File: src/rtl/remora_frame_pkg.sv
// Shared constants and helpers for the Remora SPI frame format.
// Multi-byte fields travel little-endian on the wire.
package remora_frame_pkg;

  localparam logic [31:0] HEADER_RX = 32'h77726974;  // "writ"
  localparam logic [31:0] HEADER_TX = 32'h64617461;  // "data"

  localparam int unsigned HDR_W   = 32;
  localparam int unsigned JOINT_W = 32;
  localparam int unsigned VOUT_W  = 16;
  localparam int unsigned BYTE_W  = 8;

  typedef enum logic {
    ST_IDLE,
    ST_CHECK
  } dec_state_t;

  function automatic logic [31:0] swap32(input logic [31:0] x);
    return {x[7:0], x[15:8], x[23:16], x[31:24]};
  endfunction

  function automatic logic [15:0] swap16(input logic [15:0] x);
    return {x[7:0], x[15:8]};
  endfunction

endpackage

File: src/rtl/frame_watchdog.sv
// Down-counting frame watchdog: reloads on kick, stops at zero.
// timeout is high whenever the counter has reached zero, including out of reset.
module frame_watchdog #(
  parameter logic [31:0] WDT_CYCLES = 32'd2500000
) (
  input  logic clk,
  input  logic rst_n,
  input  logic kick,
  output logic timeout
);

  logic [31:0] count_q;

  always_ff @(posedge clk) begin
    if (!rst_n) begin
      count_q <= '0;
    end else if (kick) begin
      count_q <= WDT_CYCLES;
    end else if (count_q != '0) begin
      count_q <= count_q - 32'd1;
    end
  end

  assign timeout = (count_q == '0);

endmodule

File: src/rtl/spi_rx_frame_decoder.sv
// Captures a received SPI frame on the pkg_ok rising edge, validates the header
// and latches the byte-swapped command fields; a watchdog forces safe outputs.
module spi_rx_frame_decoder #(
  parameter int unsigned BUFFER_SIZE = 96,
  parameter logic [31:0] HEADER_RX   = remora_frame_pkg::HEADER_RX,
  parameter int unsigned JOINTS      = 1,
  parameter int unsigned VOUTS       = 1,
  parameter int unsigned DOUTS       = 8,
  parameter logic [31:0] WDT_CYCLES  = 32'd2500000
) (
  input  logic                   clk,
  input  logic                   rst_n,
  input  logic [BUFFER_SIZE-1:0] rx_data,
  input  logic                   pkg_ok,
  output logic [32*JOINTS-1:0]   jointFreqCmd,
  output logic [JOINTS-1:0]      jointEnable,
  output logic [16*VOUTS-1:0]    setPoint,
  output logic [DOUTS-1:0]       dout,
  output logic                   frame_valid,
  output logic                   frame_err,
  output logic                   wdt_timeout,
  output logic [15:0]            err_cnt
);

  import remora_frame_pkg::*;

  localparam int unsigned JOINT_TOP = BUFFER_SIZE - HDR_W;
  localparam int unsigned VOUT_TOP  = JOINT_TOP - JOINT_W * JOINTS;
  localparam int unsigned EN_TOP    = VOUT_TOP - VOUT_W * VOUTS;
  localparam int unsigned EN_W      = BYTE_W * ((JOINTS + 7) / 8);
  localparam int unsigned DOUT_TOP  = EN_TOP - EN_W;
  localparam int unsigned DOUT_W    = BYTE_W * ((DOUTS + 7) / 8);

  dec_state_t state_q, state_d;

  logic                   pkg_ok_q;
  logic [BUFFER_SIZE-1:0] shadow;
  logic                   capture, accept, reject;
  logic                   header_ok;

  logic [32*JOINTS-1:0] joint_rx, joint_q;
  logic [JOINTS-1:0]    enable_rx, enable_q;
  logic [16*VOUTS-1:0]  vout_rx, vout_q;
  logic [DOUTS-1:0]     dout_rx, dout_q;
  logic                 frame_valid_q, frame_err_q;
  logic [15:0]          err_cnt_q;

  // Padding bits of the enable/dout fields and any trailing bits carry no data.
  logic unused_shadow;
  assign unused_shadow = ^shadow;

  assign header_ok = (swap32(shadow[BUFFER_SIZE-1 -: 32]) == HEADER_RX);

  for (genvar j = 0; j < JOINTS; j++) begin : g_joint
    assign joint_rx[32*j +: 32] = swap32(shadow[JOINT_TOP-1-32*j -: 32]);
    assign enable_rx[j]         = shadow[EN_TOP-1-j];
  end

  for (genvar v = 0; v < VOUTS; v++) begin : g_vout
    assign vout_rx[16*v +: 16] = swap16(shadow[VOUT_TOP-1-16*v -: 16]);
  end

  for (genvar n = 0; n < DOUTS; n++) begin : g_dout
    assign dout_rx[n] = shadow[DOUT_TOP-DOUT_W+n];
  end

  always_ff @(posedge clk) begin
    if (!rst_n) begin
      state_q <= ST_IDLE;
    end else begin
      state_q <= state_d;
    end
  end

  always_comb begin
    state_d = state_q;
    capture = 1'b0;
    accept  = 1'b0;
    reject  = 1'b0;
    case (state_q)
      ST_IDLE: begin
        if (pkg_ok && !pkg_ok_q) begin
          capture = 1'b1;
          state_d = ST_CHECK;
        end
      end
      ST_CHECK: begin
        state_d = ST_IDLE;
        accept  = header_ok;
        reject  = !header_ok;
      end
      default: state_d = ST_IDLE;
    endcase
  end

  always_ff @(posedge clk) begin
    if (!rst_n) begin
      pkg_ok_q      <= 1'b0;
      shadow        <= '0;
      joint_q       <= '0;
      enable_q      <= '0;
      vout_q        <= '0;
      dout_q        <= '0;
      frame_valid_q <= 1'b0;
      frame_err_q   <= 1'b0;
      err_cnt_q     <= '0;
    end else begin
      pkg_ok_q      <= pkg_ok;
      frame_valid_q <= accept;
      frame_err_q   <= reject;
      if (capture) begin
        shadow <= rx_data;
      end
      if (accept) begin
        joint_q  <= joint_rx;
        enable_q <= enable_rx;
        vout_q   <= vout_rx;
        dout_q   <= dout_rx;
      end
      if (reject && (err_cnt_q != '1)) begin
        err_cnt_q <= err_cnt_q + 16'd1;
      end
    end
  end

  frame_watchdog #(
    .WDT_CYCLES(WDT_CYCLES)
  ) u_wdt (
    .clk     (clk),
    .rst_n   (rst_n),
    .kick    (accept),
    .timeout (wdt_timeout)
  );

  // setPoint deliberately bypasses the watchdog and keeps its last value.
  assign jointFreqCmd = wdt_timeout ? '0 : joint_q;
  assign jointEnable  = wdt_timeout ? '0 : enable_q;
  assign dout         = wdt_timeout ? '0 : dout_q;
  assign setPoint     = vout_q;
  assign frame_valid  = frame_valid_q;
  assign frame_err    = frame_err_q;
  assign err_cnt      = err_cnt_q;

endmodule

File: config.mk
export PLATFORM = ihp-sg13g2
export DESIGN_NAME = spi_rx_frame_decoder
export DESIGN_NICKNAME = d
export VERILOG_FILES = /design/src/rtl/remora_frame_pkg.sv /design/src/rtl/frame_watchdog.sv /design/src/rtl/spi_rx_frame_decoder.sv
export SDC_FILE = /design/constraint.sdc
export NUM_CORES = 1
export LEC_CHECK = 0
export BUFFER_PORTS_ARGS = -buffer_cell sg13g2_buf_2
export CAP_MARGIN = 20
export CORE_ASPECT_RATIO = 1.25
export CORE_MARGIN = 35
export CORE_UTILIZATION = 60
export CTS_BUF_LIST = sg13g2_buf_4
export DETAILED_ROUTE_END_ITERATION = 8
export PLACE_DENSITY = 0.87
export SLEW_MARGIN = 20
export SYNTH_ARGS = -nofsm -noshare
export SYNTH_HDL_FRONTEND = slang
export SYNTH_SLANG_ARGS = --single-unit
File: constraint.sdc
create_clock -name clk -period 3 [get_ports clk]
set_input_delay 0.45 -clock clk [delete_from_list [all_inputs] [get_ports clk]]
set_output_delay 0.45 -clock clk [all_outputs]
set_load 0.01 [all_outputs]
File: ihp-sg13g2_excerpts/config.mk
# From ihp-sg13g2/config.mk (excerpt)
# A value set with ?= is a default, which the design's own settings replace.
export DONT_USE_CELLS += \
sg13g2_lgcp_1 \
sg13g2_sighold \
sg13g2_slgcp_1 \
sg13g2_dfrbp_2
export MIN_ROUTING_LAYER    ?= Metal2
export MAX_ROUTING_LAYER    ?= Metal5
File: ihp-sg13g2_excerpts/tech.lef
# From ihp-sg13g2/lef/sg13g2_tech.lef (excerpt)
LAYER Metal2
  TYPE ROUTING ;
  DIRECTION VERTICAL ;
  PITCH 0.48 ;
  WIDTH 0.20 ;
END Metal2
LAYER Metal3
  TYPE ROUTING ;
  DIRECTION HORIZONTAL ;
  PITCH 0.42 ;
  WIDTH 0.20 ;
END Metal3
LAYER Metal4
  TYPE ROUTING ;
  DIRECTION VERTICAL ;
  PITCH 0.48 ;
  WIDTH 0.20 ;
END Metal4
LAYER Metal5
  TYPE ROUTING ;
  DIRECTION HORIZONTAL ;
  PITCH 0.42 ;
  WIDTH 0.20 ;
END Metal5
# From ihp-sg13g2/lef/sg13g2_stdcell.lef (excerpt)
SITE CoreSite
  CLASS CORE ;
  SIZE 0.48 BY 3.78 ;
END CoreSite
File: ihp-sg13g2_excerpts/setRC.tcl
# From ihp-sg13g2/setRC.tcl (excerpt)
# kohm/um and pF/um, for estimates until the routed wires are extracted.
set_layer_rc -layer Metal2 -resistance 2.53519E-03 -capacitance 1.69121E-04
set_layer_rc -layer Metal3 -resistance 1.54329E-03 -capacitance 1.82832E-04
set_layer_rc -layer Metal4 -resistance 6.31424E-04 -capacitance 1.66454E-04
set_layer_rc -layer Metal5 -resistance 6.84051E-04 -capacitance 8.57431E-05
set_wire_rc -signal -resistance 2.07259E-03 -capacitance 1.73072E-04
set_wire_rc -clock -resistance 2.48603E-03 -capacitance 1.44812E-04
File: ihp-sg13g2_excerpts/cells.lib
/* Excerpt of the cell library that the flow read, with its values unchanged. Cells: for some kinds
   of gate, the type with the most total area after synthesis of run 1. It also covers part of the
   worst setup path after synthesis of run 1. Some of that path's arcs have their delay table, in
   full. Other cells, attributes and tables are omitted. */
/* ihp-sg13g2/lib/sg13g2_stdcell_typ_1p20V_25C.lib */
library (sg13g2_stdcell_typ_1p20V_25C) {
  delay_model : table_lookup;
  capacitive_load_unit (1,pf);
  leakage_power_unit : "1pW";
  time_unit : "1ns";
  voltage_unit : "1V";
  nom_temperature : 25;
  nom_voltage : 1.2;
  operating_conditions (sg13g2_stdcell_typ_1p20V_25C) {
    process : 1;
    temperature : 25;
    voltage : 1.2;
  }
  lu_table_template (TIMING_DELAY_7x7ds1) {
    variable_1 : input_net_transition;
    variable_2 : total_output_net_capacitance;
  }
  cell (sg13g2_a21oi_1) {
    area : 9.072;
    cell_leakage_power : 114.477;
    pin (Y) {
      direction : "output";
      function : "!((A1*A2)+B1)";
    }
    pin (A1) {
      direction : "input";
      capacitance : 0.00301392;
      rise_capacitance : 0.00298592;
      fall_capacitance : 0.00304192;
    }
    pin (A2) {
      direction : "input";
      capacitance : 0.00304949;
      rise_capacitance : 0.00309582;
      fall_capacitance : 0.00300316;
    }
    pin (B1) {
      direction : "input";
      capacitance : 0.00287829;
      rise_capacitance : 0.0029488;
      fall_capacitance : 0.00280779;
    }
  }
  cell (sg13g2_buf_1) {
    area : 7.2576;
    cell_leakage_power : 110.317;
    pin (X) {
      direction : "output";
      function : "A";
    }
    pin (A) {
      direction : "input";
      capacitance : 0.00226339;
      rise_capacitance : 0.00229273;
      fall_capacitance : 0.00223405;
    }
  }
  cell (sg13g2_buf_4) {
    area : 14.5152;
    pin (X) {
      direction : "output";
      function : "A";
      timing () {
        related_pin : "A";
        timing_sense : positive_unate;
        timing_type : combinational;
        cell_fall (TIMING_DELAY_7x7ds1) {
          index_1 ("0.0186, 0.0966, 0.174, 0.3294, 0.6408, 1.263, 2.5074");
          index_2 ("0.001, 0.0936, 0.156, 0.2592, 0.432, 0.72, 1.2");
          values ( \
            "0.0624446, 0.126646, 0.162059, 0.219971, 0.3164, 0.47678, 0.744084", \
            "0.0998451, 0.165055, 0.200625, 0.258456, 0.354944, 0.515315, 0.782426", \
            "0.124525, 0.191821, 0.227359, 0.285247, 0.381483, 0.541902, 0.809068", \
            "0.159644, 0.231784, 0.267445, 0.325087, 0.421314, 0.581694, 0.848629", \
            "0.206049, 0.287523, 0.324136, 0.381138, 0.476863, 0.636349, 0.903047", \
            "0.260422, 0.356317, 0.393672, 0.451581, 0.546171, 0.704788, 0.970741", \
            "0.316414, 0.433542, 0.476436, 0.536923, 0.632485, 0.792146, 1.05667" \
          );
        }
      }
    }
    pin (A) {
      direction : "input";
      capacitance : 0.00370215;
      rise_capacitance : 0.0038592;
      fall_capacitance : 0.00354511;
    }
  }
  cell (sg13g2_dfrbpq_1) {
    area : 48.9888;
    cell_leakage_power : 510.516;
    pin (Q) {
      direction : "output";
      function : "IQ";
      timing () {
        related_pin : "CLK";
        timing_sense : non_unate;
        timing_type : rising_edge;
        cell_fall (TIMING_DELAY_7x7ds1) {
          index_1 ("0.0186, 0.0966, 0.174, 0.3294, 0.6408, 1.263, 2.5074");
          index_2 ("0.001, 0.0234, 0.039, 0.0648, 0.108, 0.18, 0.3");
          values ( \
            "0.154285, 0.209118, 0.243731, 0.300859, 0.396453, 0.555453, 0.820278", \
            "0.191894, 0.246853, 0.281603, 0.338701, 0.434144, 0.593605, 0.857955", \
            "0.217177, 0.272107, 0.306819, 0.363899, 0.459339, 0.618299, 0.883161", \
            "0.253708, 0.308658, 0.343414, 0.400468, 0.495945, 0.654813, 0.919667", \
            "0.304544, 0.359502, 0.394272, 0.451322, 0.546755, 0.705678, 0.97054", \
            "0.373717, 0.428682, 0.463415, 0.520528, 0.615938, 0.774976, 1.03977", \
            "0.460282, 0.51517, 0.549932, 0.607023, 0.702482, 0.861511, 1.12629" \
          );
        }
      }
    }
    pin (CLK) {
      direction : "input";
      capacitance : 0.00276968;
      rise_capacitance : 0.00296935;
      fall_capacitance : 0.00253673;
    }
    pin (D) {
      direction : "input";
      capacitance : 0.00141962;
      rise_capacitance : 0.00140953;
      fall_capacitance : 0.00142972;
    }
    pin (RESET_B) {
      direction : "input";
      capacitance : 0.00508666;
      rise_capacitance : 0.00509659;
      fall_capacitance : 0.00507838;
    }
    ff (IQ,IQN) {
      clear : "RESET_B'";
      clocked_on : "CLK";
      next_state : "D";
    }
  }
  cell (sg13g2_nand2_1) {
    area : 7.2576;
    cell_leakage_power : 81.2456;
    pin (Y) {
      direction : "output";
      function : "!(A*B)";
    }
    pin (A) {
      direction : "input";
      capacitance : 0.00288593;
      rise_capacitance : 0.00292764;
      fall_capacitance : 0.00284422;
    }
    pin (B) {
      direction : "input";
      capacitance : 0.00297812;
      rise_capacitance : 0.00309603;
      fall_capacitance : 0.0028602;
    }
  }
  cell (sg13g2_nor4_2) {
    area : 21.7728;
    pin (Y) {
      direction : "output";
      function : "!(A+B+C+D)";
      timing () {
        related_pin : "D";
        timing_sense : negative_unate;
        timing_type : combinational;
        cell_rise (TIMING_DELAY_7x7ds1) {
          index_1 ("0.0186, 0.0966, 0.174, 0.3294, 0.6408, 1.263, 2.5074");
          index_2 ("0.001, 0.0468, 0.078, 0.1296, 0.216, 0.36, 0.6");
          values ( \
            "0.0622659, 0.339914, 0.524625, 0.829638, 1.33947, 2.18925, 3.60652", \
            "0.0865372, 0.365531, 0.550956, 0.856861, 1.36738, 2.21835, 3.6346", \
            "0.10441, 0.392836, 0.578081, 0.88404, 1.39485, 2.24543, 3.66182", \
            "0.129409, 0.45039, 0.636735, 0.941819, 1.453, 2.30386, 3.72115", \
            "0.166101, 0.55329, 0.753328, 1.06395, 1.57442, 2.42375, 3.84058", \
            "0.220015, 0.705173, 0.942359, 1.28658, 1.81679, 2.66525, 4.07752", \
            "0.301002, 0.919793, 1.21571, 1.63282, 2.23821, 3.14494, 4.57077" \
          );
        }
      }
    }
    pin (A) {
      direction : "input";
      capacitance : 0.00575888;
      rise_capacitance : 0.00569235;
      fall_capacitance : 0.0058254;
    }
    pin (B) {
      direction : "input";
      capacitance : 0.00571716;
      rise_capacitance : 0.00569981;
      fall_capacitance : 0.0057345;
    }
    pin (C) {
      direction : "input";
      capacitance : 0.00567206;
      rise_capacitance : 0.00570015;
      fall_capacitance : 0.00564397;
    }
    pin (D) {
      direction : "input";
      capacitance : 0.00553397;
      rise_capacitance : 0.00571868;
      fall_capacitance : 0.00534926;
    }
  }
}
==> Cells and area after synthesis of run 1, for the excerpt's cell types <==
{ "synth_cell_usage": {"columns": ["cell", "n", "area_um2"], "rows": [
  ["dfrbpq_1", 198, 9699.8],
  ["a21oi_1", 175, 1587.6],
  ["nand2_1", 218, 1582.2],
  ["buf_1", 63, 457.2],
  ["nor4_2", 2, 43.5],
  ["buf_4", 1, 14.5],
  ["other types (26)", 335, 3273.1],
  ["all cells", 992, 16658.0]
]} }

==> Slew, load and delay along the worst setup path after synthesis of run 1 <==
OpenSTA, ideal clock, no wires.
{ "synth_launch": {"path_type": "reg2out", "launch_clk_at_ns": 0.0000} }
{ "synth_arcs": {"columns": ["cell", "pins", "edges", "input_slew_ns", "load_pF", "cell_delay_ns"], "rows": [
  ["dfrbpq_1", "CLK -> Q", "rise -> fall", 0.0000, 0.0114, 0.1707],
  ["or4_1", "A -> X", "fall -> fall", 0.0442, 0.0036, 0.2048],
  ["buf_4", "A -> X", "fall -> fall", 0.0438, 0.0127, 0.0827],
  ["nor4_2", "D -> Y", "fall -> rise", 0.0258, 0.0216, 0.1896],
  ["nand4_1", "C -> Y", "rise -> fall", 0.2410, 0.0114, 0.2269],
  ["nor2_2", "B -> Y", "fall -> rise", 0.1754, 0.0110, 0.1070],
  ["buf_8", "A -> X", "rise -> rise", 0.0889, 0.0544, 0.1112],
  ["buf_8", "A -> X", "rise -> rise", 0.0429, 0.0370, 0.0818],
  ["nor2b_1", "A -> Y", "rise -> fall", 0.0328, 0.0100, 0.0484]
]} }
{ "synth_path_end": {"arrival_time_ns": 1.2230, "required_ns": 2.5500, "slack_ns": 1.3270} }

==> flow_metrics.env, run 1 <==
export IMPL_worst_r2r_cell_count=10
export IMPL_synthMuxAreaShare_pct=0
export IMPL_chipWidth_um=219.0
export IMPL_yosys_area_share_simple_pct=24.62
export IMPL_overflow=0
export IMPL_setup_viol=0
export IMPL_max_freq_mhz=369.8
export IMPL_drv_cap=0
export IMPL_tightest_slew_ns=0.3999
export IMPL_clock_path_buffers=3
export IMPL_power_density_nw_per_um2=321.9
export IMPL_nets=1522
export IMPL_hp_start="rx_data[79]"
export IMPL_drv_fanout=1
export IMPL_fillers=1202
export IMPL_vdd_drop_max_mv=9.720
export IMPL_cp_arrival_ns=2.25
export IMPL_ys_seq_elements=198
export IMPL_yosysWarnings=1
export IMPL_r2r_setup_slack_ns=1.01
export IMPL_cts_htree_levels=5
export IMPL_finalClockSkew_ns=0.01648
export IMPL_die_height_um=256.3
export IMPL_layout_commonest_cell="nand2_1"
export IMPL_antenna_cells=0
export IMPL_clkSlewWorstSetupHoldPaths_ns=0.05
export IMPL_syn_area_um2=16660
export IMPL_max_slew_margin_rel_pct=84.05
export IMPL_dpl_cell_count=1372
export IMPL_crit_family="simple AND/OR/NAND/NOR gates"
export IMPL_rows=48
export IMPL_worstHoldPathType="in -> reg"
export IMPL_firstDrtPassIters=4
export IMPL_hold_violations=0
export IMPL_coreArea_um2=27000
export IMPL_syn2layout_area_growth_pct=22.50
export IMPL_rr_startpoint="shadow[88]"
export IMPL_crit_fanout=8
export IMPL_antenna_found_initial=0
export IMPL_cp_required_ns=2.55
export IMPL_gp_congestion=0.5297
export IMPL_yosysSeqAreaShare_pct=58.23
export IMPL_portBuffers=167
export IMPL_min_to="shadow[79]"
export IMPL_violations="fanout limit"
export IMPL_grt_pass1_wl_mm=51.64
export IMPL_ant_nets=0
export IMPL_maxSlewViolCount=0
export IMPL_outcome="finished with violations"
export IMPL_worst_hold_path_num_cells=3
export IMPL_path_buf_inv=3
export IMPL_wirelength_mm=34.10
export IMPL_drc=0
export IMPL_synth_comb_area_leader="simple AND/OR/NAND/NOR gates"
export IMPL_final_instance_count_excl_fill=1427
export IMPL_dr_first_iter_drc_count=492
export IMPL_cpPeakStageDelay_ns=0.31
export IMPL_cts_resized=0
export IMPL_track_usage_pct=7.919
export IMPL_synth_cell_types=32
export IMPL_synthFlopType="dfrbpq_1"
export IMPL_vias=7665
export IMPL_first_global_vias=7620
export IMPL_p_leak_nw=509.2
export IMPL_grt_max_degree=17
export IMPL_die_area_um2=56140
export IMPL_crit_path_end_kind="primary output"
export IMPL_start_kind="flip-flop"
export IMPL_crit_top_cell="buf_2"
export IMPL_slowest_stage="nor2_2"
export IMPL_viasPerCell=5.371
export IMPL_multiInputGateArea_um2=6240
export IMPL_synth_avg_cell_area_um2=16.79
export IMPL_reg2reg_to="setPoint[11]"
export IMPL_pin_count=175
export IMPL_seqCellArea_um2=9700
export IMPL_rsz0062_at_grt="false"
export IMPL_finalCritPeriodShare_pct=90.15
export IMPL_path_class="reg -> out"
export IMPL_clk_latency_ns=0.40
export IMPL_crit_chain="or4_1 > nor4_2 > nand4_1 > nor2_2 > buf_2 > buf_1 > nor2b_1 > buf_2"
export IMPL_cts_made_buffers=49
export IMPL_drive_gt1_share_pct=16.33
export IMPL_synth_xor_xnor_area_share_pct=2.178
export IMPL_dpl_hpwl_mm=27.52
export IMPL_cts_tree="built"
export IMPL_synth_compound_area_share_pct=10.66
export IMPL_period_needed_ns=2.704
export IMPL_syn_inst=992
export IMPL_cts_root_buf="buf_4"
export IMPL_wl_per_cell_um=23.90
export IMPL_clock_sinks=198
export IMPL_floorplan_initialDensity_pct=61.70
export IMPL_setup_tns_ns=0
export IMPL_ctsHoldBuffers=0
export IMPL_layout_common_cells="218 x nand2_1, 198 x dfrbpq_1, 198 x tiehi, 175 x a21oi_1, 172 x buf_2"
export IMPL_cts_setup_buffers=0
export IMPL_nWellTaps=0
Yosys cell counts (all sizes together) (5+ instances only):
| library cell | instances | share of area (%) |
|---|---|---|
| a21oi | 176 | 9.6 |
| and2 | 10 | 0.54 |
| buf | 74 | 3.8 |
| dfrbpq | 198 | 58 |
| inv | 14 | 0.46 |
| nand2 | 218 | 9.5 |
| nand2b | 95 | 5.2 |
| nand3 | 12 | 0.65 |
| nand4 | 18 | 1.2 |
| nor2 | 40 | 1.8 |
| nor2b | 44 | 2.4 |
| nor3 | 10 | 0.59 |
| nor4 | 12 | 0.91 |
| o21ai | 18 | 0.98 |
| or2 | 11 | 0.63 |
| or3 | 5 | 0.38 |
| or4 | 5 | 0.45 |
| xnor2 | 14 | 1.2 |
| xor2 | 11 | 0.96 |
registers in the layout (all words and copies together), names as in the netlist:
signal,count
enable_q,1
shadow,89
setPoint,16
pkg_ok_q,1
frame_err,1
frame_valid,1
state_q,1
dout_q,8
err_cnt,16
u_wdt.count_q,32
joint_q,32
worst max-delay path by stage:
stage / slack (ns) / startpoint / end / depth (start not counted)
after floorplan: 1.33 / u_wdt.count_q[0] / dout[0] / 8
after global placement: 0.79 / u_wdt.count_q[0] / jointFreqCmd[21] / 8
after detailed placement: 0.74 / u_wdt.count_q[0] / jointFreqCmd[22] / 8
after CTS: 0.29 / u_wdt.count_q[0] / jointFreqCmd[22] / 8
after global routing: 0.01 / u_wdt.count_q[0] / jointFreqCmd[21] / 8
final: 0.30 / u_wdt.count_q[0] / jointFreqCmd[22] / 8
per-layer routing:
| layer | vias up | global-route usage, % | routed length, µm |
|---|---|---|---|
| Metal1 | 4081 | - | - |
| Metal2 | 3439 | 21.29 | 19530 |
| Metal3 | 145 | 11.26 | 13470 |
| Metal4 | 0 | 0.1996 | 1100 |
| Metal5 | - | 0 | 0 |
tightest hold or removal path: stages:
cell,delay [ns]
buf_2,0.06
nand2_1,0.03
a21oi_1,0.05
power breakdown:
group	switching, W	internal [W]	total [W]
clock network	0.000609	0.000604	0.00121
registers	0.000119	0.00389	0.00401
logic	0.000824	0.000518	0.00134
cell type report:
class / instances / share of cell area [%]
multi-input combinational: 705 / 30.58
clock inverter: 6 / 0.1600
sequential: 198 / 47.53
inverter: 14 / 0.3734
timing repair buffer: 257 / 10.83
clock buffer: 49 / 3.485
tie: 198 / 7.042
through the flow:
stage / hold slack, ns / cell area [µm²] / total power (W) / setup WS (ns) / util (%)
floorplan: 0.2615 / 18090 / 0.005170 / 1.327 / -
global placement: 0.2755 / 19660 / 0.005318 / 0.7928 / 72.83
detailed placement: 0.2821 / 19660 / 0.005375 / 0.7405 / 72.83
CTS: 0.1905 / 20410 / 0.006563 / 0.2884 / 75.58
global route: 0.1476 / 20410 / 0.006855 / 0.01115 / 75.58
finish: 0.2127 / 20410 / 0.006569 / 0.2956 / 75.58
cells by family after synthesis:
| kind of cell | count (synthesis) |
|---|---|
| xor+xnor | 25 |
| flops | 198 |
| simple gates | 485 |
| buf+inv | 88 |
| other cells | 1 |
| compound gates | 195 |
(Power assumes the default switching activity.)
==> run 2: changes to the inputs <==
==> constraint.sdc (replaced) <==
create_clock -name clk -period 3 [get_ports clk]
set_input_delay 0.6 -clock clk [delete_from_list [all_inputs] [get_ports clk]]
set_output_delay 0.6 -clock clk [all_outputs]
set_load 0.01 [all_outputs]
==> run 2 against run 1 <==
- cell area increased by 0.22%
- sequential share of layout area fell by 0.11 points
- via count decreased by 0.56%
- critical path depth increased by 1
- the run still ends with fanout limit unresolved
- maximum frequency increased by 0.49%
- combinational power about the same
- first-iteration DRC count shrank 16%
- wire length decreased by 1.1%
- sequential cell count unchanged
- utilization increased by 0.17 points
==> flow_metrics.env, run 2 (synthesis gave the netlist of run 1 again) <==
export IMPL_grt_max_degree=17
export IMPL_post_place_ws_ns=0.7023
export IMPL_rows=48
export IMPL_rsz0062_at_grt="false"
export IMPL_largest_reg_flops=89
export IMPL_gp_congestion=0.5350
export IMPL_power_density_nw_per_um2=322.4
export IMPL_cp_arrival_ns=2.09
export IMPL_tightest_slew_ns=0.5374
export IMPL_slowest_stage="nor4_1"
export IMPL_clk_latency_ns=0.41
export IMPL_crit_chain="nor4_1 > and2_1 > nand4_1 > nor2_2 > buf_8 > buf_1 > buf_1 > nor2b_1 > buf_2"
export IMPL_maxSlewViolCount=0
export IMPL_cpPeakStageDelay_ns=0.33
export IMPL_cts_tree="built"
export IMPL_setup_viol=0
export IMPL_die_area_um2=56140
export IMPL_setup_ws_ns=0.3088
export IMPL_largest_register="shadow"
export IMPL_crit_fanout=7
export IMPL_dr_first_iter_drc_count=414
export IMPL_antenna_cells=0
export IMPL_first_global_vias=7683
export IMPL_p_leak_nw=512.1
export IMPL_clkSlewWorstSetupHoldPaths_ns=0.05
export IMPL_firstDrtPassIters=5
export IMPL_setup_tns_ns=0
export IMPL_wl_per_cell_um=23.48
export IMPL_max_freq_mhz=371.6
export IMPL_pin_count=175
export IMPL_floorplan_initialDensity_pct=61.70
export IMPL_worst_hold_path_num_cells=2
export IMPL_cts_htree_levels=5
export IMPL_cts_root_buf="buf_4"
export IMPL_die_height_um=256.3
export IMPL_finalClockSkew_ns=0.01774
export IMPL_chipWidth_um=219.0
export IMPL_portBuffers=167
export IMPL_track_usage_pct=7.978
export IMPL_vias=7622
export IMPL_clock_sinks=198
export IMPL_grt_pass1_wl_mm=52.14
export IMPL_crit_path_end_kind="primary output"
export IMPL_crit_family="simple AND/OR/NAND/NOR gates"
export IMPL_ctsHoldBuffers=0
export IMPL_fillers=1202
export IMPL_path_buf_inv=4
export IMPL_nWellTaps=0
export IMPL_period_needed_ns=2.691
export IMPL_layout_common_cells="218 x nand2_1, 198 x dfrbpq_1, 198 x tiehi, 175 x a21oi_1, 170 x buf_2"
export IMPL_nets=1531
export IMPL_ant_nets=0
export IMPL_path_class="reg -> out"
export IMPL_crit_top_cell="buf_1"
export IMPL_violations="fanout limit"
export IMPL_cp_depth=9
export IMPL_dpl_hpwl_mm=27.18
export IMPL_antenna_found_initial=0
export IMPL_syn2layout_area_growth_pct=22.78
export IMPL_coreArea_um2=27000
export IMPL_wirelength_mm=33.72
export IMPL_start_kind="flip-flop"
export IMPL_drive_gt1_share_pct=16.02
export IMPL_whs_ns=0.2870
export IMPL_drv_cap=0
export IMPL_worstHoldPathType="reg -> reg"
export IMPL_top_regs="shadow x89, joint_q x32, u_wdt.count_q x32"
export IMPL_worst_r2r_cell_count=10
export IMPL_max_slew_margin_rel_pct=78.57
export IMPL_drv_fanout=1
export IMPL_drc=0
export IMPL_hold_violations=0
export IMPL_vdd_drop_max_mv=5.202
export IMPL_outcome="finished with violations"
export IMPL_layout_commonest_cell="nand2_1"
export IMPL_viasPerCell=5.308
export IMPL_finalCritPeriodShare_pct=89.71
export IMPL_overflow=0
export IMPL_clock_path_buffers=3
export IMPL_cp_required_ns=2.40
export IMPL_cts_made_buffers=49
run 2: cell types whose count changed in the layout (fill, tap and decap cells not counted):
cell   change
buf_8      -1
buf_2      -2
buf_1     +12
run 2: power by group:
part           switching, W  internal, W
Clock              0.000606     0.000604
Combinational      0.000826     0.000545
Sequential         0.000117      0.00389
Total               0.00155      0.00504
run 2: metal layers:
layer	up-vias	global-route usage [%]	wire length (µm)
Metal1	4097	-	-
Metal2	3370	21.85	19400
Metal3	153	11.06	13330
Metal4	2	0.1535	994
Metal5	-	0	0
run 2: stage by stage:
stage | cells | total power (W) | area [µm²] | util, %
after floorplan | 1189 | 0.005170 | 18090 | -
after global placement | 1380 | 0.005326 | 19680 | 72.91
after detailed placement | 1380 | 0.005379 | 19680 | 72.91
after CTS | 1435 | 0.006567 | 20430 | 75.67
after global routing | 1436 | 0.006898 | 20450 | 75.75
final | 1436 | 0.006593 | 20450 | 75.75
run 2: worst reg2reg max path: stages, from the launching register on:
cell      delay [ns]
dfrbpq_1        0.19
or2_1           0.11
nor4_1          0.28
nand4_1         0.15
buf_1           0.18
or2_1           0.19
buf_1           0.17
buf_1           0.18
buf_1           0.17
nand2_1         0.07
a21oi_1         0.07
run 2: final timing paths:
check             slack (ns)               from               end
setup / recovery        0.31  u_wdt.count_q[18]  jointFreqCmd[12]
hold / removal          0.29         shadow[59]        joint_q[3]
setup reg to reg        1.12         shadow[88]       joint_q[28]
hold reg to reg         0.29         shadow[59]        joint_q[3]
run 2: cell type report:
| class | instances | area [µm²] | area share [%] |
|---|---|---|---|
| clock buffer | 49 | 711.2 | 3.478 |
| sequential | 198 | 9700 | 47.43 |
| inverter | 14 | 76.20 | 0.3726 |
| timing repair buffer | 266 | 2255 | 11.03 |
| clock inverter | 6 | 32.66 | 0.1597 |
| tie | 198 | 1437 | 7.026 |
| multi-input combinational | 705 | 6240 | 30.51 |
run 2: what timing repair did:
item,in CTS,in global routing
setup endpoints to repair,0,19
resized for setup,0,0
setup buffers,0,1
==> run 3: changes to the inputs <==
--- a/config.mk
+++ b/config.mk
@@ -9,10 +9,10 @@
 export CAP_MARGIN = 20
 export CORE_ASPECT_RATIO = 1.25
 export CORE_MARGIN = 35
-export CORE_UTILIZATION = 60
+export CORE_UTILIZATION = 40
 export CTS_BUF_LIST = sg13g2_buf_4
 export DETAILED_ROUTE_END_ITERATION = 8
-export PLACE_DENSITY = 0.87
+export PLACE_DENSITY = 0.61
 export SLEW_MARGIN = 20
 export SYNTH_ARGS = -nofsm -noshare
 export SYNTH_HDL_FRONTEND = slang
==> run 3 against run 2 <==
- clock skew decreased by 0.0036 ns
- largest cell class unchanged
- register-to-register slack got worse by 0.29 ns
- die area is 34% higher
- critical path depth is 1 higher
- the run still ends with fanout limit unresolved
==> flow_metrics.env, run 3 (synthesis gave the netlist of run 1 again) <==
export IMPL_finalClockSkew_ns=0.01412
export IMPL_cts_tree="built"
export IMPL_cp_required_ns=2.40
export IMPL_wirelength_mm=34.19
export IMPL_path_class="reg -> out"
export IMPL_setup_viol=0
export IMPL_dr_first_iter_drc_count=268
export IMPL_multiInputGateArea_um2=6240
export IMPL_hp_start="shadow[37]"
export IMPL_routedLengthmetal2_mm=18.66
export IMPL_portBuffers=167
export IMPL_grt_pass1_wl_mm=52.28
export IMPL_track_usage_pct=5.919
export IMPL_overflow=0
export IMPL_crit_top_cell="buf_2"
export IMPL_chipWidth_um=252.5
export IMPL_antenna_found_initial=0
export IMPL_grt_busiest_layer="Metal2"
export IMPL_max_freq_mhz=372.4
export IMPL_clock_sinks=198
export IMPL_drive_gt1_share_pct=16.13
export IMPL_finalCritPeriodShare_pct=89.51
export IMPL_rsz0062_at_grt="false"
export IMPL_pin_count=175
export IMPL_crit_fanout=8
export IMPL_wl_per_cell_um=23.88
export IMPL_maxSlewViolCount=0
export IMPL_wl_metal4_um=266
export IMPL_cts_root_buf="buf_4"
export IMPL_violations="fanout limit"
export IMPL_cts_resized=0
export IMPL_outcome="finished with violations"
export IMPL_clock_path_buffers=3
export IMPL_tightest_slew_ns=0.4161
export IMPL_slowest_stage="nor4_2"
export IMPL_viasPerCell=5.175
export IMPL_path_buf_inv=5
export IMPL_layout_common_cells="218 x nand2_1, 198 x dfrbpq_1, 198 x tiehi, 175 x a21oi_1, 172 x buf_2"
export IMPL_seqCellArea_um2=9700
export IMPL_crit_family="simple AND/OR/NAND/NOR gates"
export IMPL_cpPeakStageDelay_ns=0.31
export IMPL_worstHoldPathType="reg -> reg"
export IMPL_crit_path_end_kind="primary output"
export IMPL_dpl_hpwl_mm=27.19
export IMPL_first_global_vias=7847
export IMPL_cts_htree_levels=5
export IMPL_critPathLaunch="u_wdt.count_q[0]"
export IMPL_period_needed_ns=2.685
export IMPL_nets=1527
export IMPL_largest_reg_flops=89
export IMPL_drv_fanout=1
export IMPL_clkSlewWorstSetupHoldPaths_ns=0.05
export IMPL_ant_nets=0
export IMPL_power_total_w=0.006584
export IMPL_setup_tns_ns=0
export IMPL_cp_arrival_ns=2.09
export IMPL_die_height_um=298.2
export IMPL_post_route_util_pct=50.17
export IMPL_start_kind="flip-flop"
export IMPL_firstDrtPassIters=4
export IMPL_grtUsagemetal3_pct=9.735
export IMPL_coreArea_um2=40680
export IMPL_clk_latency_ns=0.41
export IMPL_use_metal4_pct=0
export IMPL_drv_cap=0
export IMPL_p_leak_nw=1321
export IMPL_cts_made_buffers=49
export IMPL_top_regs="shadow x89, joint_q x32, u_wdt.count_q x32"
export IMPL_vdd_drop_max_mv=3.728
export IMPL_floorplan_initialDensity_pct=40.95
export IMPL_syn2layout_area_growth_pct=22.52
export IMPL_hold_violations=0
export IMPL_layout_commonest_cell="nand2_1"
export IMPL_max_slew_margin_rel_pct=83.41
export IMPL_gp_congestion=0.5395
export IMPL_crit_chain="or4_1 > nor4_2 > nand4_1 > buf_2 > nor2_2 > buf_2 > buf_1 > buf_1 > nor2b_1 > buf_2"
export IMPL_metal2_usage_pct=14.41
export IMPL_r2r_setup_slack_ns=0.83
export IMPL_antenna_cells=0
export IMPL_fillers=2483
export IMPL_vias=7410
export IMPL_grt_max_degree=17
export IMPL_dr_wl_metal3_mm=15.26
export IMPL_power_density_nw_per_um2=322.6
export IMPL_cts_setup_buffers=0
export IMPL_nWellTaps=0
export IMPL_rr_startpoint="shadow[88]"
export IMPL_largest_register="shadow"
export IMPL_die_area_um2=75290
export IMPL_rows=59
export IMPL_ctsHoldBuffers=0
export IMPL_drc=0
==> run 3: cell types whose count changed in the layout (fill, tap and decap cells not counted) <==
cell   change
buf_1      -5
buf_2      +2
buf_8      -1
==> run 3: where the power goes <==
part           total (W)  switching, W  internal (W)
sequential       0.00401      0.000114       0.00389
combinational    0.00134      0.000814      0.000529
clock            0.00123      0.000628      0.000605
==> run 3: cell type report <==
class / count / share of cell area [%]
tie cells: 198 / 7.041
clock inverters: 6 / 0.1600
multi-input cells: 705 / 30.57
clock buffers: 49 / 3.485
flip-flops and latches: 198 / 47.52
repair buffers: 262 / 10.85
inverters: 14 / 0.3734
==> run 3: metrics by stage <==
stage / std cells / setup slack [ns] / cell area [µm²] / hold WS, ns
after floorplan: 1189 / 1.177 / 18090 / 0.2615
after global placement: 1375 / 0.6932 / 19650 / 0.2780
after detailed placement: 1375 / 0.6346 / 19650 / 0.2821
after CTS: 1430 / 0.1675 / 20390 / 0.2874
after global routing: 1432 / 0.08738 / 20410 / 0.2985
final: 1432 / 0.3148 / 20410 / 0.2925
==> run 3: path summary, 6_finish.rpt <==
path	depth (start not counted)	endpoint
setup / recovery	10	dout[5]
hold / removal	2	joint_q[29]
setup reg to reg	9	joint_q[23]
hold reg to reg	2	joint_q[29]
==> run 3: per-layer routing <==
| metal | vias up | part of all wire (%) |
|---|---|---|
| Metal1 | 4101 | - |
| Metal2 | 3254 | 55 |
| Metal3 | 55 | 45 |
| Metal4 | 0 | 0.78 |
| Metal5 | - | 0 |
==> run 3: tightest hold or removal path, cell delays in order (launching register included) <==
cell	delay [ns]
dfrbpq_1	0.18
nand2_1	0.03
a21oi_1	0.05
